===== src/rtl/uart_tx_fifo.sv =====
// UART transmitter with runtime baud divisor, optional parity, 1/2 stop bits
// and a small write FIFO so queued words go out back-to-back.
module uart_tx_fifo #(
    parameter int unsigned DATA_WIDTH = 8,
    parameter int unsigned DIV_WIDTH  = 16,
    parameter int unsigned FIFO_AW    = 2
) (
    input  logic                  clk,
    input  logic                  rst,
    input  logic [DIV_WIDTH-1:0]  div,
    input  logic                  parity_en,
    input  logic                  parity_odd,
    input  logic                  two_stop,
    input  logic                  wr_en,
    input  logic [DATA_WIDTH-1:0] wr_data,
    output logic                  full,
    output logic                  overflow,
    output logic [FIFO_AW:0]      count,
    output logic                  busy,
    output logic                  tx
);

    localparam int unsigned DEPTH = 2 ** FIFO_AW;
    localparam int unsigned BIT_W = $clog2(DATA_WIDTH);
    localparam logic [FIFO_AW:0]     PTR_ONE  = {{FIFO_AW{1'b0}}, 1'b1};
    localparam logic [DIV_WIDTH-1:0] DIV_ONE  = {{(DIV_WIDTH-1){1'b0}}, 1'b1};
    localparam logic [BIT_W-1:0]     BIT_ONE  = {{(BIT_W-1){1'b0}}, 1'b1};
    localparam logic [BIT_W-1:0]     BIT_LAST = BIT_W'(DATA_WIDTH - 1);

    typedef enum logic [2:0] {
        S_IDLE,
        S_START,
        S_DATA,
        S_PARITY,
        S_STOP
    } state_e;

    logic [DATA_WIDTH-1:0] mem_q [DEPTH];
    logic [DATA_WIDTH-1:0] mem_d [DEPTH];
    logic [FIFO_AW:0]      wr_ptr_q, wr_ptr_d;
    logic [FIFO_AW:0]      rd_ptr_q, rd_ptr_d;
    logic [FIFO_AW:0]      count_d;
    logic                  overflow_q, overflow_d;

    state_e                state_q, state_d;
    logic [DIV_WIDTH-1:0]  timer_q, timer_d;
    logic [DIV_WIDTH-1:0]  div_q, div_d;
    logic                  parity_en_q, parity_en_d;
    logic                  two_stop_q, two_stop_d;
    logic                  par_q, par_d;
    logic [DATA_WIDTH-1:0] shift_q, shift_d;
    logic [BIT_W-1:0]      bit_idx_q, bit_idx_d;
    logic                  stop_cnt_q, stop_cnt_d;
    logic                  tx_q, tx_d;
    logic                  busy_q, busy_d;

    logic                  empty;
    logic                  full_w;
    logic                  push;
    logic                  pop;
    logic                  start_frame;
    logic                  tick;
    logic [DATA_WIDTH-1:0] head;

    assign empty  = (wr_ptr_q == rd_ptr_q);
    assign full_w = (wr_ptr_q[FIFO_AW] != rd_ptr_q[FIFO_AW]) &&
                    (wr_ptr_q[FIFO_AW-1:0] == rd_ptr_q[FIFO_AW-1:0]);
    assign push   = wr_en && !full_w;
    assign head   = mem_q[rd_ptr_q[FIFO_AW-1:0]];
    assign tick   = (timer_q == div_q);

    assign full     = full_w;
    assign overflow = overflow_q;
    assign count    = wr_ptr_q - rd_ptr_q;
    assign busy     = busy_q;
    assign tx       = tx_q;

    always_comb begin
        mem_d      = mem_q;
        wr_ptr_d   = wr_ptr_q;
        overflow_d = overflow_q || (wr_en && full_w);
        if (push) begin
            mem_d[wr_ptr_q[FIFO_AW-1:0]] = wr_data;
            wr_ptr_d = wr_ptr_q + PTR_ONE;
        end
        rd_ptr_d = pop ? (rd_ptr_q + PTR_ONE) : rd_ptr_q;
    end

    always_comb begin
        state_d     = state_q;
        timer_d     = tick ? '0 : (timer_q + DIV_ONE);
        div_d       = div_q;
        parity_en_d = parity_en_q;
        two_stop_d  = two_stop_q;
        par_d       = par_q;
        shift_d     = shift_q;
        bit_idx_d   = bit_idx_q;
        stop_cnt_d  = stop_cnt_q;
        start_frame = 1'b0;
        pop         = 1'b0;

        case (state_q)
            S_IDLE: begin
                timer_d = '0;
                if (!empty) start_frame = 1'b1;
            end
            S_START: begin
                if (tick) state_d = S_DATA;
            end
            S_DATA: begin
                if (tick) begin
                    shift_d   = shift_q >> 1;
                    bit_idx_d = bit_idx_q + BIT_ONE;
                    if (bit_idx_q == BIT_LAST) begin
                        state_d    = parity_en_q ? S_PARITY : S_STOP;
                        stop_cnt_d = 1'b0;
                    end
                end
            end
            S_PARITY: begin
                if (tick) begin
                    state_d    = S_STOP;
                    stop_cnt_d = 1'b0;
                end
            end
            S_STOP: begin
                if (tick) begin
                    if (two_stop_q && !stop_cnt_q) begin
                        stop_cnt_d = 1'b1;
                    end else if (!empty) begin
                        start_frame = 1'b1;
                    end else begin
                        state_d = S_IDLE;
                    end
                end
            end
            default: state_d = S_IDLE;
        endcase

        // Shared by IDLE and end-of-STOP so both paths latch config identically.
        if (start_frame) begin
            pop         = 1'b1;
            state_d     = S_START;
            timer_d     = '0;
            shift_d     = head;
            bit_idx_d   = '0;
            stop_cnt_d  = 1'b0;
            div_d       = div;
            parity_en_d = parity_en;
            two_stop_d  = two_stop;
            par_d       = (^head) ^ parity_odd;
        end
    end

    // tx is registered from the current state, so the line lags the FSM by one
    // cycle; busy gets the same one-cycle tail to cover the last stop cycle.
    always_comb begin
        count_d = wr_ptr_d - rd_ptr_d;
        busy_d  = (state_d != S_IDLE) || (count_d != '0) || (state_q != S_IDLE);
        case (state_q)
            S_START:  tx_d = 1'b0;
            S_DATA:   tx_d = shift_q[0];
            S_PARITY: tx_d = par_q;
            default:  tx_d = 1'b1;
        endcase
    end

    always_ff @(posedge clk or posedge rst) begin
        if (rst) begin
            for (int unsigned i = 0; i < DEPTH; i++) mem_q[i] <= '0;
            wr_ptr_q    <= '0;
            rd_ptr_q    <= '0;
            overflow_q  <= 1'b0;
            state_q     <= S_IDLE;
            timer_q     <= '0;
            div_q       <= '0;
            parity_en_q <= 1'b0;
            two_stop_q  <= 1'b0;
            par_q       <= 1'b0;
            shift_q     <= '0;
            bit_idx_q   <= '0;
            stop_cnt_q  <= 1'b0;
            tx_q        <= 1'b1;
            busy_q      <= 1'b0;
        end else begin
            mem_q       <= mem_d;
            wr_ptr_q    <= wr_ptr_d;
            rd_ptr_q    <= rd_ptr_d;
            overflow_q  <= overflow_d;
            state_q     <= state_d;
            timer_q     <= timer_d;
            div_q       <= div_d;
            parity_en_q <= parity_en_d;
            two_stop_q  <= two_stop_d;
            par_q       <= par_d;
            shift_q     <= shift_d;
            bit_idx_q   <= bit_idx_d;
            stop_cnt_q  <= stop_cnt_d;
            tx_q        <= tx_d;
            busy_q      <= busy_d;
        end
    end

endmodule

===== config.mk =====
export PLATFORM = ihp-sg13g2
export DESIGN_NAME = uart_tx_fifo
export DESIGN_NICKNAME = d
export VERILOG_FILES = /design/src/rtl/uart_tx_fifo.sv
export SDC_FILE = /design/constraint.sdc
export NUM_CORES = 1
export LEC_CHECK = 0
export ABC_AREA = 0
export BUFFER_PORTS_ARGS = -buffer_cell sg13g2_buf_1
export CAP_MARGIN = 25
export CORE_UTILIZATION = 45
export CTS_BUF_LIST = sg13g2_buf_16
export DETAILED_ROUTE_END_ITERATION = 8
export PLACE_DENSITY_LB_ADDON = 0.3
export SLEW_MARGIN = 5
export SYNTH_ARGS = -nofsm -noshare
export SYNTH_HDL_FRONTEND = slang
export SYNTH_SLANG_ARGS = --single-unit
export TNS_END_PERCENT = 30

===== constraint.sdc =====
create_clock -name clk -period 1.9 [get_ports clk]
set_input_delay 0.285 -clock clk [delete_from_list [all_inputs] [get_ports clk]]
set_output_delay 0.285 -clock clk [all_outputs]
set_load 0.05 [all_outputs]

===== ihp-sg13g2_excerpts/config.mk =====
# Some lines of ihp-sg13g2/config.mk
# A value set with ?= is a default, which the design's own settings replace.
export DONT_USE_CELLS += \
sg13g2_lgcp_1 \
sg13g2_sighold \
sg13g2_slgcp_1 \
sg13g2_dfrbp_2
export MIN_ROUTING_LAYER    ?= Metal2
export MAX_ROUTING_LAYER    ?= Metal5

===== ihp-sg13g2_excerpts/tech.lef =====
# Some lines of ihp-sg13g2/lef/sg13g2_tech.lef
LAYER Metal2
  TYPE ROUTING ;
  DIRECTION VERTICAL ;
  PITCH 0.48 ;
  WIDTH 0.20 ;
END Metal2
LAYER Metal3
  TYPE ROUTING ;
  DIRECTION HORIZONTAL ;
  PITCH 0.42 ;
  WIDTH 0.20 ;
END Metal3
LAYER Metal4
  TYPE ROUTING ;
  DIRECTION VERTICAL ;
  PITCH 0.48 ;
  WIDTH 0.20 ;
END Metal4
LAYER Metal5
  TYPE ROUTING ;
  DIRECTION HORIZONTAL ;
  PITCH 0.42 ;
  WIDTH 0.20 ;
END Metal5
# Some lines of ihp-sg13g2/lef/sg13g2_stdcell.lef
SITE CoreSite
  CLASS CORE ;
  SIZE 0.48 BY 3.78 ;
END CoreSite

===== ihp-sg13g2_excerpts/setRC.tcl =====
# Some lines of ihp-sg13g2/setRC.tcl
# Resistance in kohm and capacitance in pF, per um of wire. Final timing uses extracted values instead.
set_layer_rc -layer Metal2 -resistance 2.53519E-03 -capacitance 1.69121E-04
set_layer_rc -layer Metal3 -resistance 1.54329E-03 -capacitance 1.82832E-04
set_layer_rc -layer Metal4 -resistance 6.31424E-04 -capacitance 1.66454E-04
set_layer_rc -layer Metal5 -resistance 6.84051E-04 -capacitance 8.57431E-05
set_wire_rc -signal -resistance 2.07259E-03 -capacitance 1.73072E-04
set_wire_rc -clock -resistance 2.48603E-03 -capacitance 1.44812E-04

===== ihp-sg13g2_excerpts/cells.lib =====
/* Excerpt of the cell library that the flow read, with its values unchanged. Cells: for some kinds
   of gate, the type with the most total area after synthesis of run 1. It also covers part of the
   worst setup path after layout of run 1. Delay tables are given for some arcs of that path.
   Further tables are examples, with their first few index points only. Other cells, attributes and
   tables are omitted. */
/* ihp-sg13g2/lib/sg13g2_stdcell_typ_1p20V_25C.lib */
library (sg13g2_stdcell_typ_1p20V_25C) {
  delay_model : table_lookup;
  capacitive_load_unit (1,pf);
  leakage_power_unit : "1pW";
  time_unit : "1ns";
  voltage_unit : "1V";
  input_threshold_pct_fall : 50;
  input_threshold_pct_rise : 50;
  nom_temperature : 25;
  nom_voltage : 1.2;
  output_threshold_pct_fall : 50;
  output_threshold_pct_rise : 50;
  slew_lower_threshold_pct_fall : 20;
  slew_lower_threshold_pct_rise : 20;
  slew_upper_threshold_pct_fall : 80;
  slew_upper_threshold_pct_rise : 80;
  operating_conditions (sg13g2_stdcell_typ_1p20V_25C) {
    process : 1;
    temperature : 25;
    voltage : 1.2;
  }
  lu_table_template (TIMING_DELAY_7x7ds1) {
    variable_1 : input_net_transition;
    variable_2 : total_output_net_capacitance;
  }
  power_lut_template (passive_POWER_7x1ds1) {
    variable_1 : input_transition_time;
  }
  cell (sg13g2_dfrbpq_1) {
    area : 48.9888;
    cell_leakage_power : 510.516;
    pin (Q) {
      direction : "output";
      function : "IQ";
      timing () {
        related_pin : "CLK";
        timing_sense : non_unate;
        timing_type : rising_edge;
        cell_rise (TIMING_DELAY_7x7ds1) {
          index_1 ("0.0186, 0.0966, 0.174, 0.3294, 0.6408, 1.263, 2.5074");
          index_2 ("0.001, 0.0234, 0.039, 0.0648, 0.108, 0.18, 0.3");
          values ( \
            "0.156312, 0.221556, 0.264872, 0.336742, 0.456284, 0.655461, 0.98727", \
            "0.193883, 0.259702, 0.303134, 0.374646, 0.494267, 0.693571, 1.02603", \
            "0.219552, 0.28525, 0.328671, 0.400172, 0.519756, 0.718981, 1.05283", \
            "0.258003, 0.323679, 0.367198, 0.438686, 0.558207, 0.75734, 1.0894", \
            "0.313349, 0.378983, 0.422406, 0.494019, 0.613563, 0.812697, 1.14462", \
            "0.389671, 0.455303, 0.498808, 0.570266, 0.689911, 0.889149, 1.22102", \
            "0.492522, 0.55849, 0.601935, 0.673454, 0.793027, 0.992345, 1.32417" \
          );
        }
      }
    }
    pin (CLK) {
      direction : "input";
      capacitance : 0.00276968;
      internal_power () {
        rise_power (passive_POWER_7x1ds1) {
          index_1 ("0.0186, 0.0966, 0.174");
          values ( \
            "0.0110468, 0.0106605, 0.0106869" \
          );
        }
      }
    }
    pin (D) {
      direction : "input";
      capacitance : 0.00141962;
    }
    pin (RESET_B) {
      direction : "input";
      capacitance : 0.00508666;
    }
    ff (IQ,IQN) {
      clear : "RESET_B'";
      clocked_on : "CLK";
      next_state : "D";
    }
  }
  cell (sg13g2_mux2_1) {
    area : 18.144;
    cell_leakage_power : 246.339;
    pin (X) {
      direction : "output";
      function : "(!S*A0)+(S*A1)";
    }
    pin (A0) {
      direction : "input";
      capacitance : 0.00278055;
    }
    pin (A1) {
      direction : "input";
      capacitance : 0.00288461;
    }
    pin (S) {
      direction : "input";
      capacitance : 0.00505031;
    }
  }
  cell (sg13g2_nand2b_1) {
    area : 9.072;
    pin (Y) {
      direction : "output";
      function : "!(!A_N*B)";
      timing () {
        related_pin : "B";
        timing_sense : negative_unate;
        timing_type : combinational;
        cell_fall (TIMING_DELAY_7x7ds1) {
          index_1 ("0.0186, 0.0966, 0.174, 0.3294, 0.6408, 1.263, 2.5074");
          index_2 ("0.001, 0.0234, 0.039, 0.0648, 0.108, 0.18, 0.3");
          values ( \
            "0.0378554, 0.132506, 0.196462, 0.302053, 0.478916, 0.773413, 1.26427", \
            "0.0611691, 0.167966, 0.232847, 0.338875, 0.515902, 0.81089, 1.30158", \
            "0.0754259, 0.198831, 0.266945, 0.37446, 0.551809, 0.846785, 1.33795", \
            "0.0940075, 0.24977, 0.326231, 0.441276, 0.622631, 0.918241, 1.40941", \
            "0.118875, 0.329258, 0.423382, 0.556032, 0.754215, 1.0608, 1.55492", \
            "0.15409, 0.447406, 0.570418, 0.737968, 0.97323, 1.31611, 1.83709", \
            "0.205912, 0.609021, 0.783527, 1.00924, 1.31097, 1.72908, 2.32408" \
          );
        }
      }
    }
    pin (A_N) {
      direction : "input";
      capacitance : 0.00224218;
    }
    pin (B) {
      direction : "input";
      capacitance : 0.00302537;
    }
  }
  cell (sg13g2_nor2_1) {
    area : 7.2576;
    pin (Y) {
      direction : "output";
      function : "!(A+B)";
      timing () {
        related_pin : "B";
        timing_sense : negative_unate;
        timing_type : combinational;
        cell_rise (TIMING_DELAY_7x7ds1) {
          index_1 ("0.0186, 0.0966, 0.174, 0.3294, 0.6408, 1.263, 2.5074");
          index_2 ("0.001, 0.0234, 0.039, 0.0648, 0.108, 0.18, 0.3");
          values ( \
            "0.0354437, 0.167884, 0.257977, 0.406183, 0.654438, 1.06774, 1.75696", \
            "0.0583183, 0.203188, 0.293381, 0.442158, 0.690831, 1.10461, 1.79402", \
            "0.0706742, 0.236449, 0.327929, 0.476635, 0.725244, 1.14, 1.82824", \
            "0.0875366, 0.294866, 0.395804, 0.54924, 0.798443, 1.21217, 1.90141", \
            "0.110238, 0.382659, 0.507416, 0.682432, 0.944948, 1.36212, 2.05097", \
            "0.139966, 0.503209, 0.664244, 0.885028, 1.19355, 1.64636, 2.34522", \
            "0.178398, 0.659607, 0.878351, 1.16965, 1.5666, 2.11326, 2.89652" \
          );
        }
      }
    }
    pin (A) {
      direction : "input";
      capacitance : 0.00304068;
    }
    pin (B) {
      direction : "input";
      capacitance : 0.00291906;
    }
  }
  cell (sg13g2_xor2_1) {
    area : 14.5152;
    cell_leakage_power : 184.817;
    pin (X) {
      direction : "output";
      function : "(A^B)";
    }
    pin (A) {
      direction : "input";
      capacitance : 0.00574527;
    }
    pin (B) {
      direction : "input";
      capacitance : 0.00513561;
    }
  }
}

=== Use of the excerpt's cells after synthesis of run 1 ===
{| class="wikitable"
|+ Instances and area
! library cell !! count !! total area (µm²)
|-
| dfrbpq_1 || 91 || 4458.0
|-
| mux2_1 || 64 || 1161.2
|-
| xor2_1 || 29 || 420.9
|-
| nor2_1 || 23 || 166.9
|-
| nand2b_1 || 3 || 27.2
|-
| types not in the excerpt (27) || 141 || 1830.7
|-
| total || 351 || 8065.0
|}

=== Worst setup path after layout of run 1, arc by arc ===
Extracted parasitics: loads include the wires, and delays are computed at the effective capacitance, not at the whole load.

* Path kind: register -> output
* Launch clock arrival: 0.2066 ns

{| class="wikitable"
|+ Arcs
! library cell !! pins !! edge in and out !! wire delay to the input (ns) !! input slew (ns) !! fanout !! load capacitance (pF) !! cell delay (ns) !! output arrival (ns)
|-
| dfrbpq_1 || CLK->Q || rise->rise || 0.0000 || 0.0240 || 2 || 0.0159 || 0.2022 || 0.4088
|-
| buf_2 || A->X || rise->rise || 0.0003 || 0.0728 || 8 || 0.0729 || 0.1884 || 0.5974
|-
| buf_1 || A->X || rise->rise || 0.0008 || 0.1546 || 4 || 0.0253 || 0.1703 || 0.7686
|-
| nand2b_1 || B->Y || rise->fall || 0.0004 || 0.1097 || 3 || 0.0134 || 0.1241 || 0.8930
|-
| nor2_1 || B->Y || fall->rise || 0.0000 || 0.0956 || 1 || 0.0043 || 0.0795 || 0.9726
|-
| o21ai_1 || A2->Y || rise->fall || 0.0000 || 0.0666 || 1 || 0.0057 || 0.0749 || 1.0476
|-
| xnor2_1 || B->Y || fall->rise || 0.0000 || 0.0704 || 1 || 0.0044 || 0.0872 || 1.1348
|-
| buf_1 || A->X || rise->rise || 0.0000 || 0.0787 || 1 || 0.0541 || 0.2267 || 1.3615
|}

* Arrival: 1.3623 ns
* Data required time: 1.6150 ns
* Setup slack: 0.2527 ns

==> flow_metrics.tcl, run 1 <==
set metrics [dict create \
    clk_path_buf_depth 2 \
    core-area_um2 17700 \
    fp.dieW_um 169 \
    crit_start "rd_ptr_q[0]" \
    yosysMostFrequentCell "dfrbpq_1" \
    worstSetupPathType "register to output port" \
    port_buffers 36 \
    wire_per_inst_um 27.6 \
    fin_tns_setup_ps 0 \
    crit_family "buffers and inverters" \
    grt_pass1_vias 2930 \
    maxCapViolations 0 \
    die_area_um2 28500 \
    root_buffer "buf_16" \
    yosys.area.top_type_share_pct 55.3 \
    synthToLayoutAreaGrowth_pct 12.1 \
    wl_mm 11.6 \
    antenna_found_initial 0 \
    ios 37 \
    cp-endpoint "count[2]" \
    regArea_um2 4460 \
    tap_cells 0 \
    multi_input_area_um2 3210 \
    rsz0062_at_grt "false" \
    cp-end-kind "output port" \
    seq_area_frac_synth_pct 55.3 \
    globalplace.congestion 0.470 \
    synth_ff_type "dfrbpq_1" \
    rrSetupSlack_ps 310 \
    htreeDepth 4 \
    dpl.hpwl_mm 8.77 \
    drtIter0Drc 74 \
    vias 2628 \
    hold_class "input pin to register" \
    numCtsBuffers 17 \
    via_per_inst 6.24 \
    rr_worst_depth 7 \
    yosys.area_share.simple_pct 10.2 \
    cp_cell_sequence "buf_2, buf_1, nand2b_1, nor2_1, o21ai_1, xnor2_1, buf_1" \
    row_count 35 \
    finClkSkew_ps 5.86 \
    yosysTopAreaCell "dfrbpq_1" \
    wl_metal3_mm 5.22 \
    fmax_mhz 607 \
    cts_tree "built" \
    p_leak_nw 604 \
    yosys_warnings 1 \
    cts_resized 0 \
    cp.required_ps 1620 \
    crit_fanout 8 \
    grt_pass1_wl_mm 18.9 \
    synthTopCellsByArea "dfrbpq_1, mux2_1, xor2_1" \
    synth-compound-area-share_pct 1.71 \
    wl_metal4_um 166 \
    worstPathArrival_ps 1360 \
    postRouteAntennaNets 0 \
    synthMuxAreaShare_pct 18.2 \
    slew_headroom_pct 88.3 \
    synth_fp_nets 381 \
    nFillCells 927 \
    synth.avg_cell_area_um2 23.0 \
    synthTopCellsByCount "dfrbpq_1, mux2_1, xor2_1" \
    violations "max-fanout violations" \
    die_h_um 169 \
    cts_sinks 91 \
    wl_metal2_mm 6.25 \
    ys_seq_elements 91 \
    setup_viol 0 \
    synthXorXnorAreaFrac_pct 9.72 \
    path_common_cell "buf_1" \
    cp.buffers_inverters 3 \
    crit_path_top_delay_cell "buf_1" \
    drive_gt1_share_pct 7.60 \
    period_minus_slack_ps 1650 \
    r2r-end "div_q[6]" \
    drv_slew 0 \
    track_usage_pct 5.87 \
    drc 0 \
    post-route-period-util_pct 86.7 \
    synth_cells 351 \
    diodes 0 \
    powerDensity_nw_per_um2 895 \
    cp-start-kind "register" \
    clkTransAtPathRegs_ps 20 \
    status "finished with violations" \
    pre_cts_ws_ps 310 \
    finalNetCount 448 \
    max_stage_delay_ps 230 \
    worst_slack_ps 253 \
    hold_viol 0 \
    cts.repair_timing.setup_buffer_count 0 \
    grt.overflow.total 0 \
    peakVddDrop_v 0.00922 \
    synth_comb_area_leader "multiplexers" \
    cp_num_cells 7 \
    clock_latency_ps 210 \
    drv_fanout 1 \
    worst_slew_pin_slew_ps 294 \
    grt_max_degree 17 \
    first_pass_iters 4 \
    start_util_pct 45.7 \
    netlist_area_um2 8070 \
    r2r_start "timer_q[0]" \
    cts_hold_buf 0 \
    synth.distinct_cells 32 \
]
## layer usage
| layer | vias up | track usage [%] | share of wire (%) |
|---|---|---|---|
| Metal4 | 0 | 0.160 | 1.4 |
| Metal2 | 1185 | 14.7 | 54 |
| Metal1 | 1418 | - | - |
| Metal3 | 25 | 9.27 | 45 |
| Metal5 | - | 0 | 0 |
## flip-flops by register name, indices dropped and copies added, names as in the netlist
register     flops
wr_ptr_q         3
overflow         1
busy             1
shift_q          8
timer_q         16
par_q            1
two_stop_q       1
rd_ptr_q         3
state_q          3
parity_en_q      1
stop_cnt_q       1
tx               1
bit_idx_q        3
mem_q           32
div_q           16
## worst min-delay path by stage
stage,start,end,slack (ps),cells past startpoint
after floorplan,rd_ptr_q[2],rd_ptr_q[2],270,1
after global routing,div[8],div_q[8],230,2
after CTS,div[7],div_q[7],240,2
after global placement,overflow,overflow,270,1
final,div[5],div_q[5],260,2
after detailed placement,overflow,overflow,280,1
## cells by family (layout without fill, tap and decap cells)
kind of cell | count (synthesis) | after routing
AO/OA/AOI/OAI | 13 | 13
multiplexers | 72 | 72
flip-flops | 91 | 91
AND/OR/NAND/NOR | 88 | 88
buffers and inverters | 33 | 103
XOR/XNOR | 54 | 54
## cell usage in the layout (no fill, tap or decap), types with 4 or more instances in the layout
| master | n |
|---|---|
| dfrbpq_1 | 91 |
| buf_1 | 67 |
| mux2_1 | 64 |
| xor2_1 | 29 |
| xnor2_1 | 25 |
| nor2_1 | 23 |
| buf_16 | 17 |
| nand2_1 | 16 |
| inv_1 | 14 |
| nand4_1 | 9 |
| nand3_1 | 8 |
| mux4_1 | 8 |
| nor3_1 | 7 |
| o21ai_1 | 6 |
| and2_1 | 6 |
| nor4_2 | 4 |
| buf_2 | 4 |
## power by group
part           switching, mW  total [mW]  internal (mW)
clock network          0.566        1.86           1.30
logic                   1.02        2.21           1.20
registers              0.345        4.01           3.67
total                   1.93        8.09           6.16
## through the flow
stage          total power [mW]  util, %  hold WS, ps  instances  instance area, um2
3_5_place_dp               6.27     46.7          281        399                8250
3_3_place_gp               6.23     46.7          272        399                8250
2_1_floorplan              5.91        -          266        351                8070
6_report                   8.09     51.2          260        421                9040
5_1_grt                    8.49     51.2          231        421                9040
4_1_cts                    8.16     51.2          242        421                9040
## cell type report
class / count / share of cell area (%)
multi-input cells: 227 / 35.5
inverters: 10 / 0.622
flip-flops and latches: 91 / 49.3
repair buffers: 71 / 5.78
clock inverters: 5 / 0.301
clock buffers: 17 / 8.53
## worst register-to-register path: stages (launching register included)
cell	delay [ps]
dfrbpq_1	220
xor2_1	130
nor4_2	210
and4_2	270
a21o_2	140
nand2b_2	110
buf_1	210
mux2_1	180
Note: power is estimated with default switching activity, not from simulation.
==> run 2, diff against run 1 <==
--- a/config.mk
+++ b/config.mk
@@ -5,7 +5,7 @@
 export SDC_FILE = /design/constraint.sdc
 export NUM_CORES = 1
 export LEC_CHECK = 0
-export ABC_AREA = 0
+export ABC_AREA = 1
 export BUFFER_PORTS_ARGS = -buffer_cell sg13g2_buf_1
 export CAP_MARGIN = 25
 export CORE_UTILIZATION = 45
==> run 2 against run 1 <==
Against the previous run: the run still ends with max-fanout violations unresolved; worst setup slack worse by 19 ps; routed wire length is 13% higher; synthesized area is 0.99% lower; fmax is 1.2% lower; sequential cell count stayed put; register-to-register slack worse by 80 ps; power is 22% lower; worst hold slack worse by 22 ps; clock skew is 4.9 ps higher; largest cell class unchanged.
==> flow_metrics.tcl, run 2 <==
set metrics [dict create \
    synthTopCellsByCount "dfrbpq_1, nand2_1, o21ai_1" \
    synthToLayoutAreaGrowth_pct 14.9 \
    clk_path_buf_depth 2 \
    nFillCells 928 \
    cp-start-kind "register" \
    drive_gt1_share_pct 7.03 \
    largest_reg_flops 32 \
    final_common_cell "dfrbpq_1" \
    peakVddDrop_v 0.0183 \
    violations "max-fanout violations" \
    globalplace.congestion 0.462 \
    yosys_warnings 1 \
    track_usage_pct 6.71 \
    port_buffers 36 \
    fp.dieW_um 168 \
    most-common-layout-cells "dfrbpq_1, nand2_1, buf_1" \
    clock_latency_ps 220 \
    grt_max_degree 17 \
    yosys.area.top_type_share_pct 55.8 \
    via_per_inst 6.05 \
    cts_resized 0 \
    cts_sinks 91 \
    grt_pass1_vias 3599 \
    die_area_um2 28300 \
    first_pass_iters 4 \
    postRouteAntennaNets 0 \
    worstSetupPathType "register to register" \
    rsz0062_at_grt "false" \
    wl_metal3_mm 5.94 \
    cp-end-kind "register" \
    final_cells 555 \
    drv_fanout 1 \
    vias 3358 \
    powerDensity_nw_per_um2 691 \
    synth_fp_nets 498 \
    synth_cells 468 \
    numCtsBuffers 17 \
    largest_register "mem_q" \
    netlist_area_um2 7990 \
    diodes 0 \
    hold_viol 0 \
    antenna_found_initial 0 \
    finClkSkew_ps 10.7 \
    slew_headroom_pct 90.6 \
    timing.hold.ws_ps 238 \
    cts.repair_timing.setup_buffer_count 0 \
    root_buffer "buf_16" \
    worstPathArrival_ps 1750 \
    period_minus_slack_ps 1670 \
    maxCapViolations 0 \
    seq_area_frac_synth_pct 55.8 \
    synthTopCellsByArea "dfrbpq_1, nand2_1, o21ai_1" \
    p_leak_nw 546 \
    wire_per_inst_um 23.7 \
    setup_viol 0 \
    synth.distinct_cells 31 \
    ys_seq_elements 91 \
    finalNetCount 582 \
    hold_class "input pin to register" \
    status "finished with violations" \
    grt.overflow.total 0 \
    drtIter0Drc 151 \
    post-route-period-util_pct 87.7 \
    crit_fanout 8 \
    wl_mm 13.2 \
    worst_slew_pin_slew_ps 235 \
    wl_metal4_um 74 \
    drv_slew 0 \
    cts_tree "built" \
    cts_hold_buf 0 \
    drc 0 \
    htreeDepth 4 \
    die_h_um 168 \
    dpl.hpwl_mm 10.0 \
    yosysTopAreaCell "dfrbpq_1" \
    start_util_pct 46.9 \
    grt_pass1_wl_mm 22.0 \
    row_count 34 \
    tap_cells 0 \
    fin_tns_setup_ps 0 \
    synth.avg_cell_area_um2 17.1 \
    cp.required_ps 1980 \
    clkTransAtPathRegs_ps 20 \
    core-area_um2 17000 \
    reg.largest.list "mem_q: 32 flops, div_q: 16 flops, timer_q: 16 flops" \
    dp_cells 532 \
    wl_metal2_mm 7.17 \
    synth_ff_type "dfrbpq_1" \
    yosysMostFrequentCell "dfrbpq_1" \
    ios 37 \
    fmax_mhz 600 \
]
[run 2: path summary, 6_finish.rpt]
kind	from	to	slack (ps)	cells after the start
max in group asynchronous	rst	mem_q[31]	1050	4
setup / recovery	timer_q[14]	shift_q[6]	230	12
hold / removal	parity_en	parity_en_q	240	3
hold reg to reg	overflow	overflow	290	1
min in group asynchronous	rst	timer_q[4]	330	2
setup reg to reg	timer_q[14]	shift_q[6]	230	12
[run 2: cell families after synthesis]
group	after synthesis	synth area share (%)
AO/OA/AOI/OAI	71	8.54
XOR/XNOR	30	5.45
buffers and inverters	61	5.66
flip-flops	91	55.8
multiplexers	16	3.64
AND/OR/NAND/NOR	199	20.9
[run 2: area by class of cell]
class	count	area, um2	area share [%]
Clock buffer	17	771	8.40
Clock inverter	5	27.2	0.297
Inverter	48	269	2.93
Multi-Input combinational cell	316	3080	33.5
Sequential cell	91	4460	48.6
Timing Repair Buffer	78	577	6.29
[run 2: critical path: stages, from the launching register on]
cell      delay, ps
dfrbpq_1        210
xor2_1          130
a221oi_1        130
nand4_1         160
buf_4           120
nor2_2           60
buf_1           160
nand2_2         110
inv_2            60
buf_1           160
nor2_2          110
nand2_1          50
nand3_1          70
[run 2: per-layer routing]
layer | GRT usage [%] | part of all wire (%)
Metal5 | 0 | 0
Metal4 | 0 | 0.56
Metal3 | 10.7 | 45
Metal2 | 16.9 | 54
[run 2: stage by stage]
stage	total power [mW]	setup slack, ps	utilization [%]	cell area, um2
6_report	6.34	233	53.9	9180
5_1_grt	6.61	60.2	53.9	9180
4_1_cts	6.37	164	53.8	9160
3_5_place_dp	4.47	189	49.1	8360
3_3_place_gp	4.43	220	49.1	8360
2_1_floorplan	4.18	334	-	7990
[run 2: where the power goes]
group          switching [mW]  total [mW]  internal [mW]
registers               0.191        3.38           3.19
logic                   0.648        1.07          0.425
clock network           0.585        1.88           1.30
total                    1.42        6.34           4.91
==> run 3, diff against run 2 <==
==> constraint.sdc (replaced) <==
create_clock -name clk -period 1.9 [get_ports clk]
set_input_delay 0.095 -clock clk [delete_from_list [all_inputs] [get_ports clk]]
set_output_delay 0.095 -clock clk [all_outputs]
set_load 0.05 [all_outputs]
==> run 3 against run 2 <==
Against the previous run: the flow still finishes with violations (max-fanout violations); routed wire length rose by 2.5%; clock skew fell by 6.4 ps; combinational power barely moved; final cell count fell by 0.36%; worst setup slack got worse by 11 ps; via count rose by 0.86%; die area did not move; cell area barely moved; sequential power barely moved; non-clock buffer count fell by 2; count of clock-buffer cells in the layout did not move.
==> flow_metrics.tcl, run 3 (same netlist as run 2, synthesis figures left out) <==
set metrics [dict create \
    root_buffer "buf_16" \
    p_seq_share_pct 53.1 \
    peakVddDrop_v 0.00739 \
    worstPathArrival_ps 1760 \
    numCtsBuffers 17 \
    worst_slew_pin_slew_ps 247 \
    dpl.hpwl_mm 10.1 \
    hold_viol 0 \
    cts_sinks 91 \
    reg.largest.list "mem_q: 32 flops, div_q: 16 flops, timer_q: 16 flops" \
    vias 3387 \
    via_per_inst 6.12 \
    grt_max_degree 17 \
    ios 37 \
    worst_slack_ps 223 \
    drc 0 \
    most-common-layout-cells "dfrbpq_1, nand2_1, buf_1" \
    timing.hold.ws_ps 41.4 \
    wl_metal2_mm 7.25 \
    clock_latency_ps 210 \
    track_usage_pct 6.88 \
    p_leak_nw 543 \
    first_pass_iters 4 \
    cts.repair_timing.setup_buffer_count 0 \
    rsz0062_at_grt "false" \
    fp.dieW_um 168 \
    globalplace.congestion 0.460 \
    pre_cts_ws_ps 185 \
    clockPowerShare_pct 29.8 \
    port_buffers 36 \
    wl_metal4_um 186 \
    postRouteAntennaNets 0 \
    cts_tree "built" \
    post-route-period-util_pct 88.3 \
    synthToLayoutAreaGrowth_pct 14.9 \
    powerDensity_nw_per_um2 692 \
    violations "max-fanout violations" \
    final_common_cell "dfrbpq_1" \
    crit_family "simple AND/OR/NAND/NOR gates" \
    drive_gt1_share_pct 7.41 \
    start_util_pct 46.9 \
    htreeDepth 4 \
    antenna_found_initial 0 \
    cp_cell_sequence "xor2_1, nor4_1, nand2_1, nor2_2, buf_1, nand2_2, inv_2, buf_1, nor2_2, nand2_1, nand3_1" \
    fin_tns_setup_ps 0 \
    power_switching_mw 1.43 \
    wl_mm 13.5 \
    diodes 0 \
    grt_pass1_wl_mm 22.3 \
    clkTransAtPathRegs_ps 30 \
    cts_hold_buf 0 \
    grt_pass1_vias 3608 \
    tap_cells 0 \
    wl_metal3_mm 6.08 \
    crit_fanout 8 \
    post-route-util_pct 53.9 \
    finalNetCount 580 \
    finClkSkew_ps 4.33 \
    largest_register "mem_q" \
    die_h_um 168 \
    cts_resized 0 \
    hold_class "input pin to register" \
    status "finished with violations" \
    core-area_um2 17000 \
    cp.required_ps 1980 \
    dp_cells 529 \
    row_count 34 \
    largest_reg_flops 32 \
    p_int_mw 4.92 \
    setup_viol 0 \
    wire_per_inst_um 24.4 \
    grt.overflow.total 0 \
    max_stage_delay_ps 200 \
    fmax_mhz 596 \
    period_minus_slack_ps 1680 \
    cp-start-kind "register" \
    maxCapViolations 0 \
    drv_fanout 1 \
    die_area_um2 28300 \
    drtIter0Drc 115 \
    crit_path_top_delay_cell "dfrbpq_1" \
    final_cells 553 \
    worstSetupPathType "register to register" \
    combPwrFrac_pct 17.1 \
    cp-end-kind "register" \
    p_sw_share_pct 22.5 \
    clk_path_buf_depth 2 \
    drv_slew 0 \
    slew_headroom_pct 90.1 \
    cp.buffers_inverters 3 \
]
[run 3: path summary, 6_finish.rpt]
kind / start / to / slack, ps / depth (start not counted)
max in group asynchronous: rst / shift_q[5] / 1160 / 4
min in group asynchronous: rst / timer_q[4] / 200 / 2
worst min-delay path: parity_en / parity_en_q / 40 / 3
worst max register to register: timer_q[10] / shift_q[1] / 220 / 11
worst min register to register: overflow / overflow / 280 / 1
worst max-delay path: timer_q[10] / shift_q[1] / 220 / 11
[run 3: cell type report]
class	instances	area (um2)
multi-input cells	316	3080
fillers	949	7850
clock buffers	17	771
clock inverters	5	27.2
repair buffers	76	573
inverters	48	267
flip-flops and latches	91	4460
[run 3: metal layers]
layer   part of all wire, %  vias up  GRT usage (%)
Metal1                    -     1776              -
Metal4                  1.4        2              0
Metal3                   45       46           11.2
Metal5                0.022        -              0
Metal2                   54     1563           16.9
[run 3: tightest hold or removal path: stages]
cell and delay [ps]:
buf_1 50, nand2_1 40, o21ai_1 40
[run 3: power groups by stage]
| stage | logic [mW] | clock network (mW) | registers [mW] |
|---|---|---|---|
| final | 1.09 | 1.89 | 3.37 |
| after global routing | 1.22 | 1.99 | 3.41 |
| after CTS | 1.09 | 1.91 | 3.37 |
| after detailed placement | 1.08 | 0 | 3.39 |
| after global placement | 1.06 | 0 | 3.38 |
| after floorplan | 0.825 | 0 | 3.37 |
[run 3: per-stage QoR]
| stage | power, mW | cell area [um2] |
|---|---|---|
| final | 6.35 | 9170 |
| after floorplan | 4.19 | 7990 |
| after global routing | 6.62 | 9170 |
| after detailed placement | 4.47 | 8360 |
| after CTS | 6.38 | 9160 |
| after global placement | 4.44 | 8360 |
